File: src/rtl/bram_stream_reader_if.sv
// Bundle of the command/status, RAM read-port and byte-stream signals of bram_stream_reader.
// The master modport is the reader itself; the slave modport is its environment (commander, RAM, consumer).
interface bram_stream_reader_if #(
    parameter int ADDR_W = 10,
    parameter int DATA_W = 8
);
    logic              start;
    logic [ADDR_W-1:0] start_addr;
    logic [ADDR_W:0]   length;
    logic              abort;
    logic              busy;
    logic              done;

    logic              rd_en;
    logic [ADDR_W-1:0] rd_addr;
    logic [DATA_W-1:0] rd_data;

    // Stream handshake: a byte moves on every rising edge where out_valid && out_ready;
    // once out_valid is high, out_data/out_last hold until that transfer (or an abort/reset).
    logic              out_valid;
    logic              out_ready;
    logic [DATA_W-1:0] out_data;
    logic              out_last;

    modport master (
        input  start, start_addr, length, abort, rd_data, out_ready,
        output busy, done, rd_en, rd_addr, out_valid, out_data, out_last
    );

    modport slave (
        output start, start_addr, length, abort, rd_data, out_ready,
        input  busy, done, rd_en, rd_addr, out_valid, out_data, out_last
    );
endinterface

File: src/rtl/bram_stream_reader.sv
// Walks a contiguous (wrapping) RAM address range, one read per cycle into a 1-cycle-latency port,
// and re-times the returned bytes through a 2-entry FIFO into a valid/ready byte stream.
module bram_stream_reader #(
    parameter int ADDR_W = 10,
    parameter int DATA_W = 8
) (
    input  logic                  clk,
    input  logic                  rst_n,
    bram_stream_reader_if.master  bus,
    output logic [1:0]            o_state,
    output logic [1:0]            o_occ
);

    typedef enum logic [1:0] {
        S_IDLE  = 2'd0,
        S_RUN   = 2'd1,
        S_DRAIN = 2'd2
    } state_t;

    localparam logic [ADDR_W:0] LEN_MAX = {1'b1, {ADDR_W{1'b0}}};

    state_t            r_state;
    state_t            w_state_next;

    logic [ADDR_W-1:0] r_addr;
    logic [ADDR_W:0]   r_remaining;
    logic              r_inflight;
    logic              r_inflight_last;
    logic              r_done;
    logic              w_done_next;

    logic [DATA_W-1:0] r_fifo_data [2];
    logic [1:0]        r_fifo_last;
    logic              r_wr_ptr;
    logic              r_rd_ptr;
    logic [1:0]        r_occ;

    logic              w_start_ok;
    logic              w_abort;
    logic              w_pop;
    logic              w_push;
    logic              w_issue;
    logic [2:0]        w_occ_after;
    logic [ADDR_W:0]   w_len_clamped;

    assign w_len_clamped = (bus.length > LEN_MAX) ? LEN_MAX : bus.length;
    assign w_start_ok    = (r_state == S_IDLE) && bus.start;
    assign w_abort       = bus.abort && (r_state != S_IDLE);
    assign w_pop         = (r_occ != 2'd0) && bus.out_ready;
    assign w_push        = r_inflight && !w_abort;

    // Occupancy once this cycle's landing read and pop are accounted for; a new read is only
    // issued if its byte is guaranteed a FIFO slot when it lands.
    assign w_occ_after   = {1'b0, r_occ} + {2'b00, r_inflight} - {2'b00, w_pop};
    assign w_issue       = (r_state == S_RUN) && (r_remaining != '0) && !bus.abort
                           && (w_occ_after < 3'd2);

    always_ff @(posedge clk) begin
        if (!rst_n) begin
            r_state <= S_IDLE;
        end else begin
            r_state <= w_state_next;
        end
    end

    always_comb begin
        w_state_next = r_state;
        w_done_next  = 1'b0;
        case (r_state)
            S_IDLE: begin
                if (bus.start) begin
                    if (bus.length == '0) begin
                        w_done_next = 1'b1;
                    end else begin
                        w_state_next = S_RUN;
                    end
                end
            end
            S_RUN: begin
                if (bus.abort) begin
                    w_state_next = S_IDLE;
                end else if (r_remaining == '0) begin
                    w_state_next = S_DRAIN;
                end else if (w_issue && (r_remaining == (ADDR_W+1)'(1))) begin
                    w_state_next = S_DRAIN;
                end
            end
            S_DRAIN: begin
                if (bus.abort) begin
                    w_state_next = S_IDLE;
                end else if (!r_inflight && (w_occ_after == 3'd0)) begin
                    w_state_next = S_IDLE;
                    w_done_next  = 1'b1;
                end
            end
            default: begin
                w_state_next = S_IDLE;
            end
        endcase
    end

    always_ff @(posedge clk) begin
        if (!rst_n) begin
            r_addr          <= '0;
            r_remaining     <= '0;
            r_inflight      <= 1'b0;
            r_inflight_last <= 1'b0;
            r_done          <= 1'b0;
        end else begin
            r_done     <= w_done_next;
            r_inflight <= w_issue;
            if (w_start_ok && (bus.length != '0)) begin
                r_addr      <= bus.start_addr;
                r_remaining <= w_len_clamped;
            end else if (w_issue) begin
                r_addr          <= r_addr + ADDR_W'(1);
                r_remaining     <= r_remaining - (ADDR_W+1)'(1);
                r_inflight_last <= (r_remaining == (ADDR_W+1)'(1));
            end
        end
    end

    // An abort flushes the FIFO and drops the read landing in the same cycle.
    always_ff @(posedge clk) begin
        if (!rst_n) begin
            r_fifo_data[0] <= '0;
            r_fifo_data[1] <= '0;
            r_fifo_last    <= '0;
            r_wr_ptr       <= 1'b0;
            r_rd_ptr       <= 1'b0;
            r_occ          <= '0;
        end else if (w_abort) begin
            r_wr_ptr <= 1'b0;
            r_rd_ptr <= 1'b0;
            r_occ    <= '0;
        end else begin
            if (w_push) begin
                r_fifo_data[r_wr_ptr] <= bus.rd_data;
                r_fifo_last[r_wr_ptr] <= r_inflight_last;
                r_wr_ptr              <= ~r_wr_ptr;
            end
            if (w_pop) begin
                r_rd_ptr <= ~r_rd_ptr;
            end
            r_occ <= w_occ_after[1:0];
        end
    end

    assign bus.busy      = (r_state != S_IDLE);
    assign bus.done      = r_done;
    assign bus.rd_en     = w_issue;
    assign bus.rd_addr   = r_addr;
    assign bus.out_valid = (r_occ != 2'd0);
    assign bus.out_data  = r_fifo_data[r_rd_ptr];
    assign bus.out_last  = r_fifo_last[r_rd_ptr];

    assign o_state = r_state;
    assign o_occ   = r_occ;

endmodule

File: src/flat_wrapper.sv
// flat-port wrapper written by rule: the top's interface ports become plain ports
module bram_stream_reader_flat 
#(
    parameter int ADDR_W = 10,
    parameter int DATA_W = 8
)
  (clk, rst_n, o_state, o_occ, bus_start, bus_start_addr, bus_length, bus_abort, bus_rd_data, bus_out_ready, bus_busy, bus_done, bus_rd_en, bus_rd_addr, bus_out_valid, bus_out_data, bus_out_last);
  bram_stream_reader_if #(.ADDR_W(ADDR_W), .DATA_W(DATA_W)) bus_i ();
  input  logic clk;
  input  logic rst_n;
  output logic [1:0] o_state;
  output logic [1:0] o_occ;
  input wire logic [$bits(bus_i.start)-1:0] bus_start;
  input wire logic [$bits(bus_i.start_addr)-1:0] bus_start_addr;
  input wire logic [$bits(bus_i.length)-1:0] bus_length;
  input wire logic [$bits(bus_i.abort)-1:0] bus_abort;
  input wire logic [$bits(bus_i.rd_data)-1:0] bus_rd_data;
  input wire logic [$bits(bus_i.out_ready)-1:0] bus_out_ready;
  output wire logic [$bits(bus_i.busy)-1:0] bus_busy;
  output wire logic [$bits(bus_i.done)-1:0] bus_done;
  output wire logic [$bits(bus_i.rd_en)-1:0] bus_rd_en;
  output wire logic [$bits(bus_i.rd_addr)-1:0] bus_rd_addr;
  output wire logic [$bits(bus_i.out_valid)-1:0] bus_out_valid;
  output wire logic [$bits(bus_i.out_data)-1:0] bus_out_data;
  output wire logic [$bits(bus_i.out_last)-1:0] bus_out_last;
  assign bus_i.start = bus_start;
  assign bus_i.start_addr = bus_start_addr;
  assign bus_i.length = bus_length;
  assign bus_i.abort = bus_abort;
  assign bus_i.rd_data = bus_rd_data;
  assign bus_i.out_ready = bus_out_ready;
  assign bus_busy = bus_i.busy;
  assign bus_done = bus_i.done;
  assign bus_rd_en = bus_i.rd_en;
  assign bus_rd_addr = bus_i.rd_addr;
  assign bus_out_valid = bus_i.out_valid;
  assign bus_out_data = bus_i.out_data;
  assign bus_out_last = bus_i.out_last;
  bram_stream_reader #(.ADDR_W(ADDR_W), .DATA_W(DATA_W)) u_core (.clk(clk), .rst_n(rst_n), .bus(bus_i), .o_state(o_state), .o_occ(o_occ));
endmodule
File: config.mk
export PLATFORM = asap7
export DESIGN_NAME = bram_stream_reader_flat
export DESIGN_NICKNAME = d
export VERILOG_FILES = /design/src/rtl/bram_stream_reader_if.sv /design/src/rtl/bram_stream_reader.sv /design/src/flat_wrapper.sv
export SDC_FILE = /design/constraint.sdc
export NUM_CORES = 1
export LEC_CHECK = 0
export BUFFER_PORTS_ARGS = -buffer_cell BUFx4_ASAP7_75t_R
export CELL_PAD_IN_SITES_DETAIL_PLACEMENT = 1
export CELL_PAD_IN_SITES_GLOBAL_PLACEMENT = 2
export CORE_UTILIZATION = 29
export CORNER = WC
export CTS_BUF_LIST = BUFx4_ASAP7_75t_R
export CTS_CLUSTER_SIZE = 25
export DETAILED_ROUTE_END_ITERATION = 7
export PLACE_DENSITY = 0.66
export SYNTH_ARGS = -nofsm -noshare
export SYNTH_HDL_FRONTEND = slang
export SYNTH_SLANG_ARGS = --single-unit
File: constraint.sdc
# times in ps, capacitances in fF
create_clock -name clk -period 870 [get_ports clk]
set_input_delay 43.5 -clock clk [delete_from_list [all_inputs] [get_ports clk]]
set_output_delay 43.5 -clock clk [all_outputs]
set_load 2 [all_outputs]
==> results.tsv, run 1 <==
stage	metric	value	unit
timing	headroom to the max-slew limit	31.3	%
layout	footprint of the flip-flops and latches	14.3	um^2
die	DIE WIDTH	13.6	um
clocking	root buffer selected by CTS	BUFx4	
routing	via count	2999	
clocking	Hold Buf Count CTS	8	
worst_setup_path	launch point of the worst reg-to-reg path	u_core.r_remaining[3]	
worst_setup_path	Critical path origin	u_core.r_remaining[3]	
layout	area growth from synthesis to final layout	21.4	%
routing	drt via density	6.69	
layout	ant diodes	0	
synthesis	predominant post-synthesis flop cell	DFFHQNx1	
status	result of the run	completed	
worst_setup_path	Largest stage delay, worst path	106	ps
clocking	clock-pin slew on the worst setup and hold paths	44	ps
die	total number of placement rows	42	
timing	Final Max Slew Viols	0	
global_routing	combined global-route utilization of all metal layers	6.37	%
clocking	post-CTS setup buffer count	0	
die	Core Region	131	um^2
routing	number of DRC markers in iteration 0	42	
power_and_ir_drop	total power consumption of the routed design	0.117	mW
worst_setup_path	data required time of the worst path	827	ps
layout	Net count, final	397	
routing	number of detailed-routing iterations run before antenna repair	4	
synthesis	sequential cell area fraction in the yosys report	36.5	%
synthesis	share of synthesized registers carrying an async set or reset	0	%
die	initial core utilization	29.8	%
power_and_ir_drop	IR drop worst, VDD	577	uV
placement	cell count after placement	432	
routing	WL/cell	2.12	um
synthesis	Seq cells post-synth	49	
synthesis	largest area contributor in the synthesized netlist	DFFHQNx1	
clocking	CTS buffer count	5	
timing	period utilization	61.0	%
clocking	worst-skew pair later-pin latency	86	ps
global_routing	vias in the first global route	2998	
synthesis	cell area after synthesis	39.1	um^2
synthesis	synthesized netlist cell count	304	
worst_setup_path	WP data arrival	487	ps
min_path	startpoint of the lowest-slack hold path	bus_length[3]	
clocking	Resized cells post-CTS	0	
clocking	deepest clock path buffer count	2	
routing	Routed WL	950	um
clocking	H-tree levels	2	
worst_setup_path	number of buffers and inverters on the critical path	2	
power_and_ir_drop	PD cells	2460	nW/um^2
layout	fraction of final layout cells with drive strength greater than 1	40.9	%
global_routing	maximum number of pins on one net before global-route repair	34	
layout	final std cells w/o fill	448	
layout	Finished Cell Area	47.5	um^2
global_routing	wire length of the first global-routing pass	1470	um
clocking	clock sink count	49	
worst_setup_path	cell chain of the critical path	AND5x2, AND3x4, OR3x2, INVx4, BUFx4	
worst_setup_path	crit path kind	reg2out	
die	overall die height	13.6	um
die	IO Count	61	
timing	final count of negative-setup-slack endpoints	0	
layout	number of fill cells	783	
worst_setup_path	CP startpoint kind	flip-flop	
routing	Detail Route Antenna Nets	0	
timing	Clock Skews	5.50	ps
timing	Final TNS setup	0	ps
power_and_ir_drop	Pleak	622	nW
layout	area occupied by multi-input gates	21.2	um^2
placement	HPWL after DPL	696	um
synthesis	cell types occupying the most area after synthesis	DFFHQNx1 (37%), OA21x2 (7.6%), AO22x1 (6.4%), INVx1 (5.0%), AO32x1 (4.8%)	
clocking	CTS tree	done	
timing	final critical delay including setup and external delays	530	ps
synthesis	mean area per synthesized cell	0.129	um^2
synthesis	Warnings, synthesis	1	
placement	dpl ws	410	ps
synthesis	number of distinct standard cells referenced by the synthesized netlist	37	
timing	slew of the pin with the lowest slew margin	220	ps
placement	quantity of I/O buffers inserted on ports	60	
timing	Hold Fails Final Rpt	0	
timing	RSZ-0062 raised after global routing	false	
placement	final weighted congestion of routability-driven global placement	0.498	
flow_run	Maximum Capacitance Violations	0	
worst_setup_path	cell with the largest stage delay on the worst path	DFFHQNx1	
worst_setup_path	largest fanout on the critical path	21	
synthesis	most common library cells after synthesis	DFFHQNx1 (49), INVx1 (45), OA21x2 (29), AO22x1 (19), NAND2x1 (17)	
routing	drc violations	0	
min_path	Worst Hold Class	in2reg	
timing	fmax	1890	MHz
worst_setup_path	CP Capture Type	output pin	
synthesis	area share of the largest cell type after synthesis	36.5	%
synthesis	net count after synthesis	338	
synthesis	leading cell type by number of instances after synthesis	DFFHQNx1	
timing	Final WS setup	340	ps
placement	total placed instance area	46.2	um^2
global_routing	total congestion overflow	0	
worst_setup_path	cell family with most CP delay	simple AND/OR/NAND/NOR gates	
die	die outline area	185	um^2
where the power goes:
part,internal [mW],total [mW],switching [mW],leakage (nW)
combinational,0.0164,0.0310,0.0140,483
sequential,0.0557,0.0588,0.00297,128
clock,0.00928,0.0271,0.0178,11.4
total,0.0815,0.117,0.0348,622
layout make-up:
cell class / instances / share of cell area [%]
multi-input cells: 192 / 44.6
clock inverters: 3 / 0.461
repair buffers: 68 / 14.1
flip-flops and latches: 49 / 30.1
clock buffers: 5 / 1.07
inverters: 47 / 4.51
well taps: 84 / 5.16
metrics by stage:
stage	utilization, %	hold WS (ps)
2_1_floorplan	-	55.0
3_3_place_gp	35.2	93.8
3_5_place_dp	35.2	94.2
4_1_cts	36.2	4.46
5_1_grt	36.2	2.86
6_report	36.2	3.87
layout by cell type, fill, tap and decap left out, drive strengths merged, types with 2 or more instances in the layout:
| cell type | netlist | final |
|---|---|---|
| BUF | 16 | 73 |
| AOI21 | 8 | 8 |
| AO32 | 16 | 16 |
| OR4 | 10 | 10 |
| AND5 | 6 | 6 |
| OA21 | 29 | 29 |
| AOI211 | 3 | 3 |
| AO22 | 19 | 19 |
| OA211 | 5 | 5 |
| OR3 | 10 | 10 |
| AND2 | 13 | 13 |
| AO21 | 9 | 9 |
| INV | 47 | 50 |
| AND4 | 12 | 12 |
| DFFHQN | 49 | 49 |
| NAND2 | 17 | 17 |
| OR5 | 2 | 2 |
| NOR2 | 9 | 9 |
| XNOR2 | 7 | 7 |
| AND3 | 10 | 10 |
layer usage:
layer	wire [um]	global-route usage (%)	up-vias
M3	450	12.9	119
M7	0	0	-
M6	0	0	0
M2	406	14.3	1631
M5	34	1.99	0
M4	58	1.82	35
M1	-	-	1214
final timing paths:
| check | end | slack (ps) | cells after the start |
|---|---|---|---|
| worst max register to register | u_core.r_remaining[5] | 404 | 6 |
| worst max-delay path | bus_rd_en | 340 | 5 |
| worst min-delay path | u_core.r_remaining[3] | 4 | 2 |
| worst min register to register | u_core.r_fifo_data[1][1] | 98 | 2 |
worst register-to-register path, stage delays in order, from the launching register on:
cell,delay [ps]
DFFHQNx1,106
AND5x2,70
AND3x4,51
OR3x2,71
INVx4,42
AO221x1,56
AND4x2,49
registers in the layout (all words and copies together) (netlist names), named ones only:
name,cells
u_core.o_state,2
u_core.r_fifo_data,16
u_core.o_occ,2
u_core.bus.done,1
u_core.r_fifo_last,2
u_core.r_remaining,11
u_core.r_rd_ptr,1
u_core.r_wr_ptr,1
u_core.r_inflight_last,1
u_core.r_inflight,1
u_core.bus.rd_addr,10
kinds of logic (layout without fill, tap and decap cells):
logic type | count (synthesis) | after routing | synth area share, %
AO/OA/AOI/OAI | 93 | 93 | 27.6
AND/OR/NAND/NOR | 92 | 92 | 23.7
buffers and inverters | 63 | 123 | 9.36
flip-flops | 49 | 49 | 36.5
XOR/XNOR | 7 | 7 | 2.87
(Power assumes the default switching activity.)
==> inputs of run 2 (changes only) <==
==> constraint.sdc (replaced) <==
# times in ps, capacitances in fF
create_clock -name clk -period 510 [get_ports clk]
set_input_delay 25.5 -clock clk [delete_from_list [all_inputs] [get_ports clk]]
set_output_delay 25.5 -clock clk [all_outputs]
set_load 2 [all_outputs]
==> results.tsv, run 2 (synthesis results as in run 1) <==
stage	metric	value	unit	change
timing	fmax	2020	MHz	
placement	HPWL after DPL	717	um	was 696 um
layout	number of fill cells	816		was 783
die	DIE WIDTH	13.6	um	unchanged
routing	drt via density	6.63		was 6.69
timing	slew of the pin with the lowest slew margin	221	ps	was 220 ps
routing	via count	3097		was 2999
worst_setup_path	WP data arrival	470	ps	was 487 ps
routing	Detail Route Antenna Nets	0		unchanged
routing	drc violations	0		unchanged
timing	final critical delay including setup and external delays	496	ps	
worst_setup_path	CP startpoint kind	flip-flop		unchanged
timing	Clock Skews	5.86	ps	was 5.50 ps
timing	headroom to the max-slew limit	31.0	%	was 31.3%
timing	RSZ-0062 raised after global routing	false		unchanged
routing	number of detailed-routing iterations run before antenna repair	3		was 4
placement	cell count after placement	436		was 432
global_routing	maximum number of pins on one net before global-route repair	34		unchanged
routing	Routed WL	980	um	was 950 um
timing	final count of negative-setup-slack endpoints	0		unchanged
layout	most used cells in the layout excluding fill and tap cells	BUFx4 (65), DFFHQNx1 (49), INVx1 (45), OA21x2 (29), BUFx2 (27)		was BUFx4 (65), DFFHQNx1 (49), INVx1 (45), OA21x2 (29), AO22x1 (19)
timing	Final TNS setup	0	ps	unchanged
power_and_ir_drop	Pleak	646	nW	was 622 nW
flow_run	Maximum Capacitance Violations	0		unchanged
power_and_ir_drop	IR drop worst, VDD	1070	uV	was 577 uV
die	total number of placement rows	42		unchanged
worst_setup_path	largest fanout on the critical path	21		unchanged
timing	period utilization	97.2	%	
die	initial core utilization	29.8	%	unchanged
layout	commonest non-fill, non-tap cell in the layout	BUFx4		unchanged
layout	register bank with the most flops	u_core.r_fifo_data		unchanged
global_routing	vias in the first global route	3015		was 2998
layout	final std cells w/o fill	467		was 448
worst_setup_path	crit path kind	reg2out		unchanged
clocking	CTS buffer count	5		unchanged
global_routing	total congestion overflow	0		unchanged
power_and_ir_drop	PD cells	4160	nW/um^2	was 2460 nW/um^2
layout	ant diodes	0		unchanged
clocking	clock sink count	49		unchanged
layout	area growth from synthesis to final layout	25.1	%	was 21.4%
clocking	clock-pin slew on the worst setup and hold paths	47	ps	was 44 ps
clocking	deepest clock path buffer count	2		unchanged
clocking	root buffer selected by CTS	BUFx4		unchanged
status	result of the run	completed		unchanged
die	overall die height	13.6	um	unchanged
layout	Largest register FFs	16		unchanged
global_routing	wire length of the first global-routing pass	1500	um	was 1470 um
layout	final design utilization	37.3	%	was 36.2%
worst_setup_path	data required time of the worst path	485	ps	was 827 ps
clocking	H-tree levels	2		unchanged
routing	WL/cell	2.10	um	was 2.12 um
timing	Hold Fails Final Rpt	0		unchanged
layout	fraction of final layout cells with drive strength greater than 1	43.9	%	was 40.9%
placement	final weighted congestion of routability-driven global placement	0.506		was 0.498
clocking	worst-skew pair later-pin latency	86	ps	about the same
layout	Net count, final	416		was 397
timing	worst hold slack after final layout	3.45	ps	was 3.87 ps
routing	number of DRC markers in iteration 0	56		was 42
worst_setup_path	CP Capture Type	output pin		unchanged
clocking	CTS tree	done		unchanged
die	die outline area	185	um^2	unchanged
min_path	Worst Hold Class	in2reg		unchanged
timing	Final Max Slew Viols	0		unchanged
placement	quantity of I/O buffers inserted on ports	60		unchanged
die	IO Count	61		unchanged
die	Core Region	131	um^2	unchanged
global_routing	combined global-route utilization of all metal layers	6.52	%	was 6.37%
## run 2: final timing paths
kind                                  from  slack, ps  cells past startpoint                       end
setup reg to reg     u_core.r_remaining[6]         59                      6     u_core.r_remaining[5]
hold reg to reg   u_core.r_fifo_data[1][6]         98                      2  u_core.r_fifo_data[1][6]
hold / removal              bus_rd_data[7]          3                      3  u_core.r_fifo_data[0][7]
setup / recovery     u_core.r_remaining[5]         14                      5                 bus_rd_en
## run 2: critical path: stages, from the launching register on
cell and delay, ps:
DFFHQNx1 106, AND5x2 62, AND3x4 51, OR3x2 72, INVx5 39, BUFx4 50
## run 2: per-layer routing
metal  routed length [um]  part of all wire [%]  global-route usage [%]  up-vias
M4                     62                   6.3                    2.32       31
M7                      0                     0                       0        -
M3                    461                    47                    13.0      118
M2                    428                    44                    14.8     1696
M6                      0                     0                       0        0
M5                     28                   2.9                    1.60        0
M1                      -                     -                       -     1252
## run 2: final cells by class
cell class	instances	area, um^2	area share (%)
flip-flops and latches	49	14.3	29.2
clock buffers	5	0.510	1.04
clock inverters	3	0.262	0.537
multi-input cells	192	21.2	43.2
well taps	84	2.45	5.01
repair buffers	87	8.09	16.5
inverters	47	2.16	4.41
## run 2: power by group
| part | internal, mW | switching, mW |
|---|---|---|
| clock | 0.0165 | 0.0319 |
| combinational | 0.0296 | 0.0255 |
| sequential | 0.0950 | 0.00437 |
## run 2: what timing repair did
action / 4_1_cts / 5_1_grt
endpoints found under the setup margin: 1 / 1
hold buffers: 10 / 6
gates resized for setup: 0 / 1
setup buffers: 1 / 6
endpoints found under the hold margin: 18 / 11
## run 2: through the flow
| stage | instance area (um^2) | setup WS (ps) | power [mW] |
|---|---|---|---|
| after floorplan | 39.1 | 72.6 | 0.142 |
| after global placement | 46.5 | 55.4 | 0.157 |
| after detailed placement | 46.5 | 48.7 | 0.157 |
| after CTS | 48.0 | 1.86 | 0.204 |
| after global routing | 48.9 | 0.581 | 0.211 |
| final | 48.9 | 14.2 | 0.204 |
==> inputs of run 3 (changes only) <==
--- a/config.mk
+++ b/config.mk
@@ -8,6 +8,7 @@
 export BUFFER_PORTS_ARGS = -buffer_cell BUFx4_ASAP7_75t_R
 export CELL_PAD_IN_SITES_DETAIL_PLACEMENT = 1
 export CELL_PAD_IN_SITES_GLOBAL_PLACEMENT = 2
+export CORE_ASPECT_RATIO = 0.7
 export CORE_UTILIZATION = 29
 export CORNER = WC
 export CTS_BUF_LIST = BUFx4_ASAP7_75t_R
==> constraint.sdc (replaced) <==
# times in ps, capacitances in fF
create_clock -name clk -period 510 [get_ports clk]
set_input_delay 76.5 -clock clk [delete_from_list [all_inputs] [get_ports clk]]
set_output_delay 76.5 -clock clk [all_outputs]
set_load 2 [all_outputs]
==> results.tsv, run 3 (synthesis results as in run 1) <==
stage	metric	value	unit	change
die	overall die height	11.7	um	was 13.6 um
min_path	Worst Hold Class	in2reg		unchanged
timing	Final TNS setup	0	ps	unchanged
worst_setup_path	launch point of the worst reg-to-reg path	u_core.r_remaining[3]		was u_core.r_remaining[6]
global_routing	vias in the first global route	3042		was 3015
clocking	CTS buffer count	5		unchanged
global_routing	maximum number of pins on one net before global-route repair	34		unchanged
layout	commonest non-fill, non-tap cell in the layout	BUFx4		unchanged
placement	final weighted congestion of routability-driven global placement	0.546		was 0.506
layout	number of fill cells	793		was 816
timing	slew of the pin with the lowest slew margin	216	ps	was 221 ps
routing	number of DRC markers in iteration 0	78		was 56
worst_setup_path	CP startpoint kind	flip-flop		unchanged
global_routing	total congestion overflow	0		unchanged
worst_setup_path	register-to-register setup slack	55	ps	was 59 ps
layout	register bank with the most flops	u_core.r_fifo_data		unchanged
timing	headroom to the max-slew limit	32.4	%	was 31.0%
die	DIE WIDTH	15.9	um	was 13.6 um
layout	ant diodes	0		unchanged
placement	total placed instance area	46.3	um^2	was 46.5 um^2
clocking	deepest clock path buffer count	2		unchanged
worst_setup_path	WP data arrival	418	ps	was 470 ps
status	result of the run	completed		unchanged
worst_setup_path	data required time of the worst path	434	ps	was 485 ps
power_and_ir_drop	PD cells	4220	nW/um^2	was 4160 nW/um^2
layout	footprint of the flip-flops and latches	14.3	um^2	unchanged
worst_setup_path	length in cells of the worst reg-to-reg path	7		was 6
routing	drt via density	7.14		was 6.63
flow_run	Maximum Capacitance Violations	0		unchanged
worst_setup_path	endpoint of the most critical register-to-register path	u_core.bus.rd_addr[5]		was u_core.r_remaining[5]
routing	number of detailed-routing iterations run before antenna repair	4		was 3
clocking	CTS tree	done		unchanged
worst_setup_path	CP Capture Type	output pin		unchanged
die	total number of placement rows	35		was 42
layout	most used cells in the layout excluding fill and tap cells	BUFx4 (65), DFFHQNx1 (49), INVx1 (45), OA21x2 (29), BUFx2 (20)		was BUFx4 (65), DFFHQNx1 (49), INVx1 (45), OA21x2 (29), BUFx2 (27)
power_and_ir_drop	Pleak	644	nW	was 646 nW
placement	HPWL after DPL	725	um	was 717 um
die	initial core utilization	29.9	%	was 29.8%
global_routing	combined global-route utilization of all metal layers	6.73	%	was 6.52%
layout	area growth from synthesis to final layout	22.9	%	was 25.1%
clocking	clock-pin slew on the worst setup and hold paths	45	ps	was 47 ps
worst_setup_path	Critical path origin	u_core.o_state[1]		was u_core.r_remaining[5]
global_routing	wire length of the first global-routing pass	1580	um	was 1500 um
routing	drc violations	0		unchanged
worst_setup_path	largest fanout on the critical path	11		was 21
routing	WL/cell	2.26	um	was 2.10 um
routing	Detail Route Antenna Nets	0		unchanged
timing	fmax	2020	MHz	about the same
routing	Routed WL	1010	um	was 980 um
layout	area occupied by multi-input gates	21.2	um^2	about the same
layout	Net count, final	410		was 416
die	Core Region	131	um^2	about the same
die	IO Count	61		unchanged
clocking	H-tree levels	2		unchanged
clocking	root buffer selected by CTS	BUFx4		unchanged
layout	fraction of final layout cells with drive strength greater than 1	43.0	%	was 43.9%
placement	quantity of I/O buffers inserted on ports	60		unchanged
power_and_ir_drop	IR drop worst, VDD	1140	uV	was 1070 uV
layout	final design utilization	36.8	%	was 37.3%
layout	Largest register FFs	16		unchanged
die	die outline area	186	um^2	was 185 um^2
placement	dpl ws	43.6	ps	was 48.7 ps
timing	final critical delay including setup and external delays	495	ps	was 496 ps
clocking	worst-skew pair later-pin latency	85	ps	was 86 ps
worst_setup_path	Critical path destination	bus_rd_en		unchanged
worst_setup_path	crit path kind	reg2out		unchanged
timing	Hold Fails Final Rpt	0		unchanged
timing	final count of negative-setup-slack endpoints	0		unchanged
clocking	clock sink count	49		unchanged
timing	RSZ-0062 raised after global routing	false		unchanged
layout	Finished Cell Area	48.1	um^2	was 48.9 um^2
timing	period utilization	97.0	%	was 97.2%
power_and_ir_drop	total power consumption of the routed design	0.203	mW	was 0.204 mW
timing	Final Max Slew Viols	0		unchanged
timing	Final WS setup	15.5	ps	was 14.2 ps
timing	Clock Skews	6.02	ps	was 5.86 ps
routing	via count	3190		was 3097
[run 3: worst min path at each step]
| stage | start | end | slack, ps | depth (start not counted) |
|---|---|---|---|---|
| global route | bus_rd_data[5] | u_core.r_fifo_data[0][5] | 23 | 2 |
| CTS | bus_rd_data[2] | u_core.r_fifo_data[1][2] | 26 | 2 |
| detailed placement | u_core.r_fifo_data[1][3] | u_core.r_fifo_data[1][3] | 98 | 2 |
| floorplan | bus_rd_data[0] | u_core.r_fifo_data[0][0] | 88 | 1 |
| global placement | u_core.r_fifo_data[1][6] | u_core.r_fifo_data[1][6] | 98 | 2 |
| finish | bus_rd_data[3] | u_core.r_fifo_data[1][3] | 28 | 2 |
[run 3: repair_timing]
item	in CTS	in global routing
pin swaps	1	1
setup endpoints to repair	1	1
hold buffers	0	0
setup buffers	10	2
gates cloned	1	0
resized for setup	1	1
[run 3: metal layers]
metal	part of all wire (%)	up-vias	GRT usage, %	wire, um
M1	-	1240	-	-
M2	51	1764	18.9	517
M3	39	152	10.8	399
M4	6.5	34	1.98	66
M5	2.8	0	1.53	28
M6	0	0	0	0
M7	0	-	0	0
[run 3: layout make-up]
class	instances	area share, %
Inverter	47	4.49
Clock inverter	3	0.425
Sequential cell	49	29.7
Multi-Input combinational cell	192	44.1
Clock buffer	5	1.06
Timing Repair Buffer	80	15.8
Tap cell	70	4.25
Timing Repair inverter	1	0.121
[run 3: where the power goes]
part	switching, mW	internal (mW)
Combinational	0.0267	0.0300
Clock	0.0307	0.0157
Sequential	0.00394	0.0950
Total	0.0613	0.141
[run 3: metrics by stage]
step | hold WS [ps] | std cells
6_report | 28.2 | 447
5_1_grt | 22.7 | 447
4_1_cts | 26.2 | 445
3_5_place_dp | 98.3 | 426
3_3_place_gp | 97.9 | 426
2_1_floorplan | 88.0 | 304
[run 3: worst max-delay path, stage by stage (launching register included)]
cell      delay, ps
DFFHQNx1        102
INVx4            18
OR3x2            73
OR3x2            70
INVx5            24
BUFx4            43
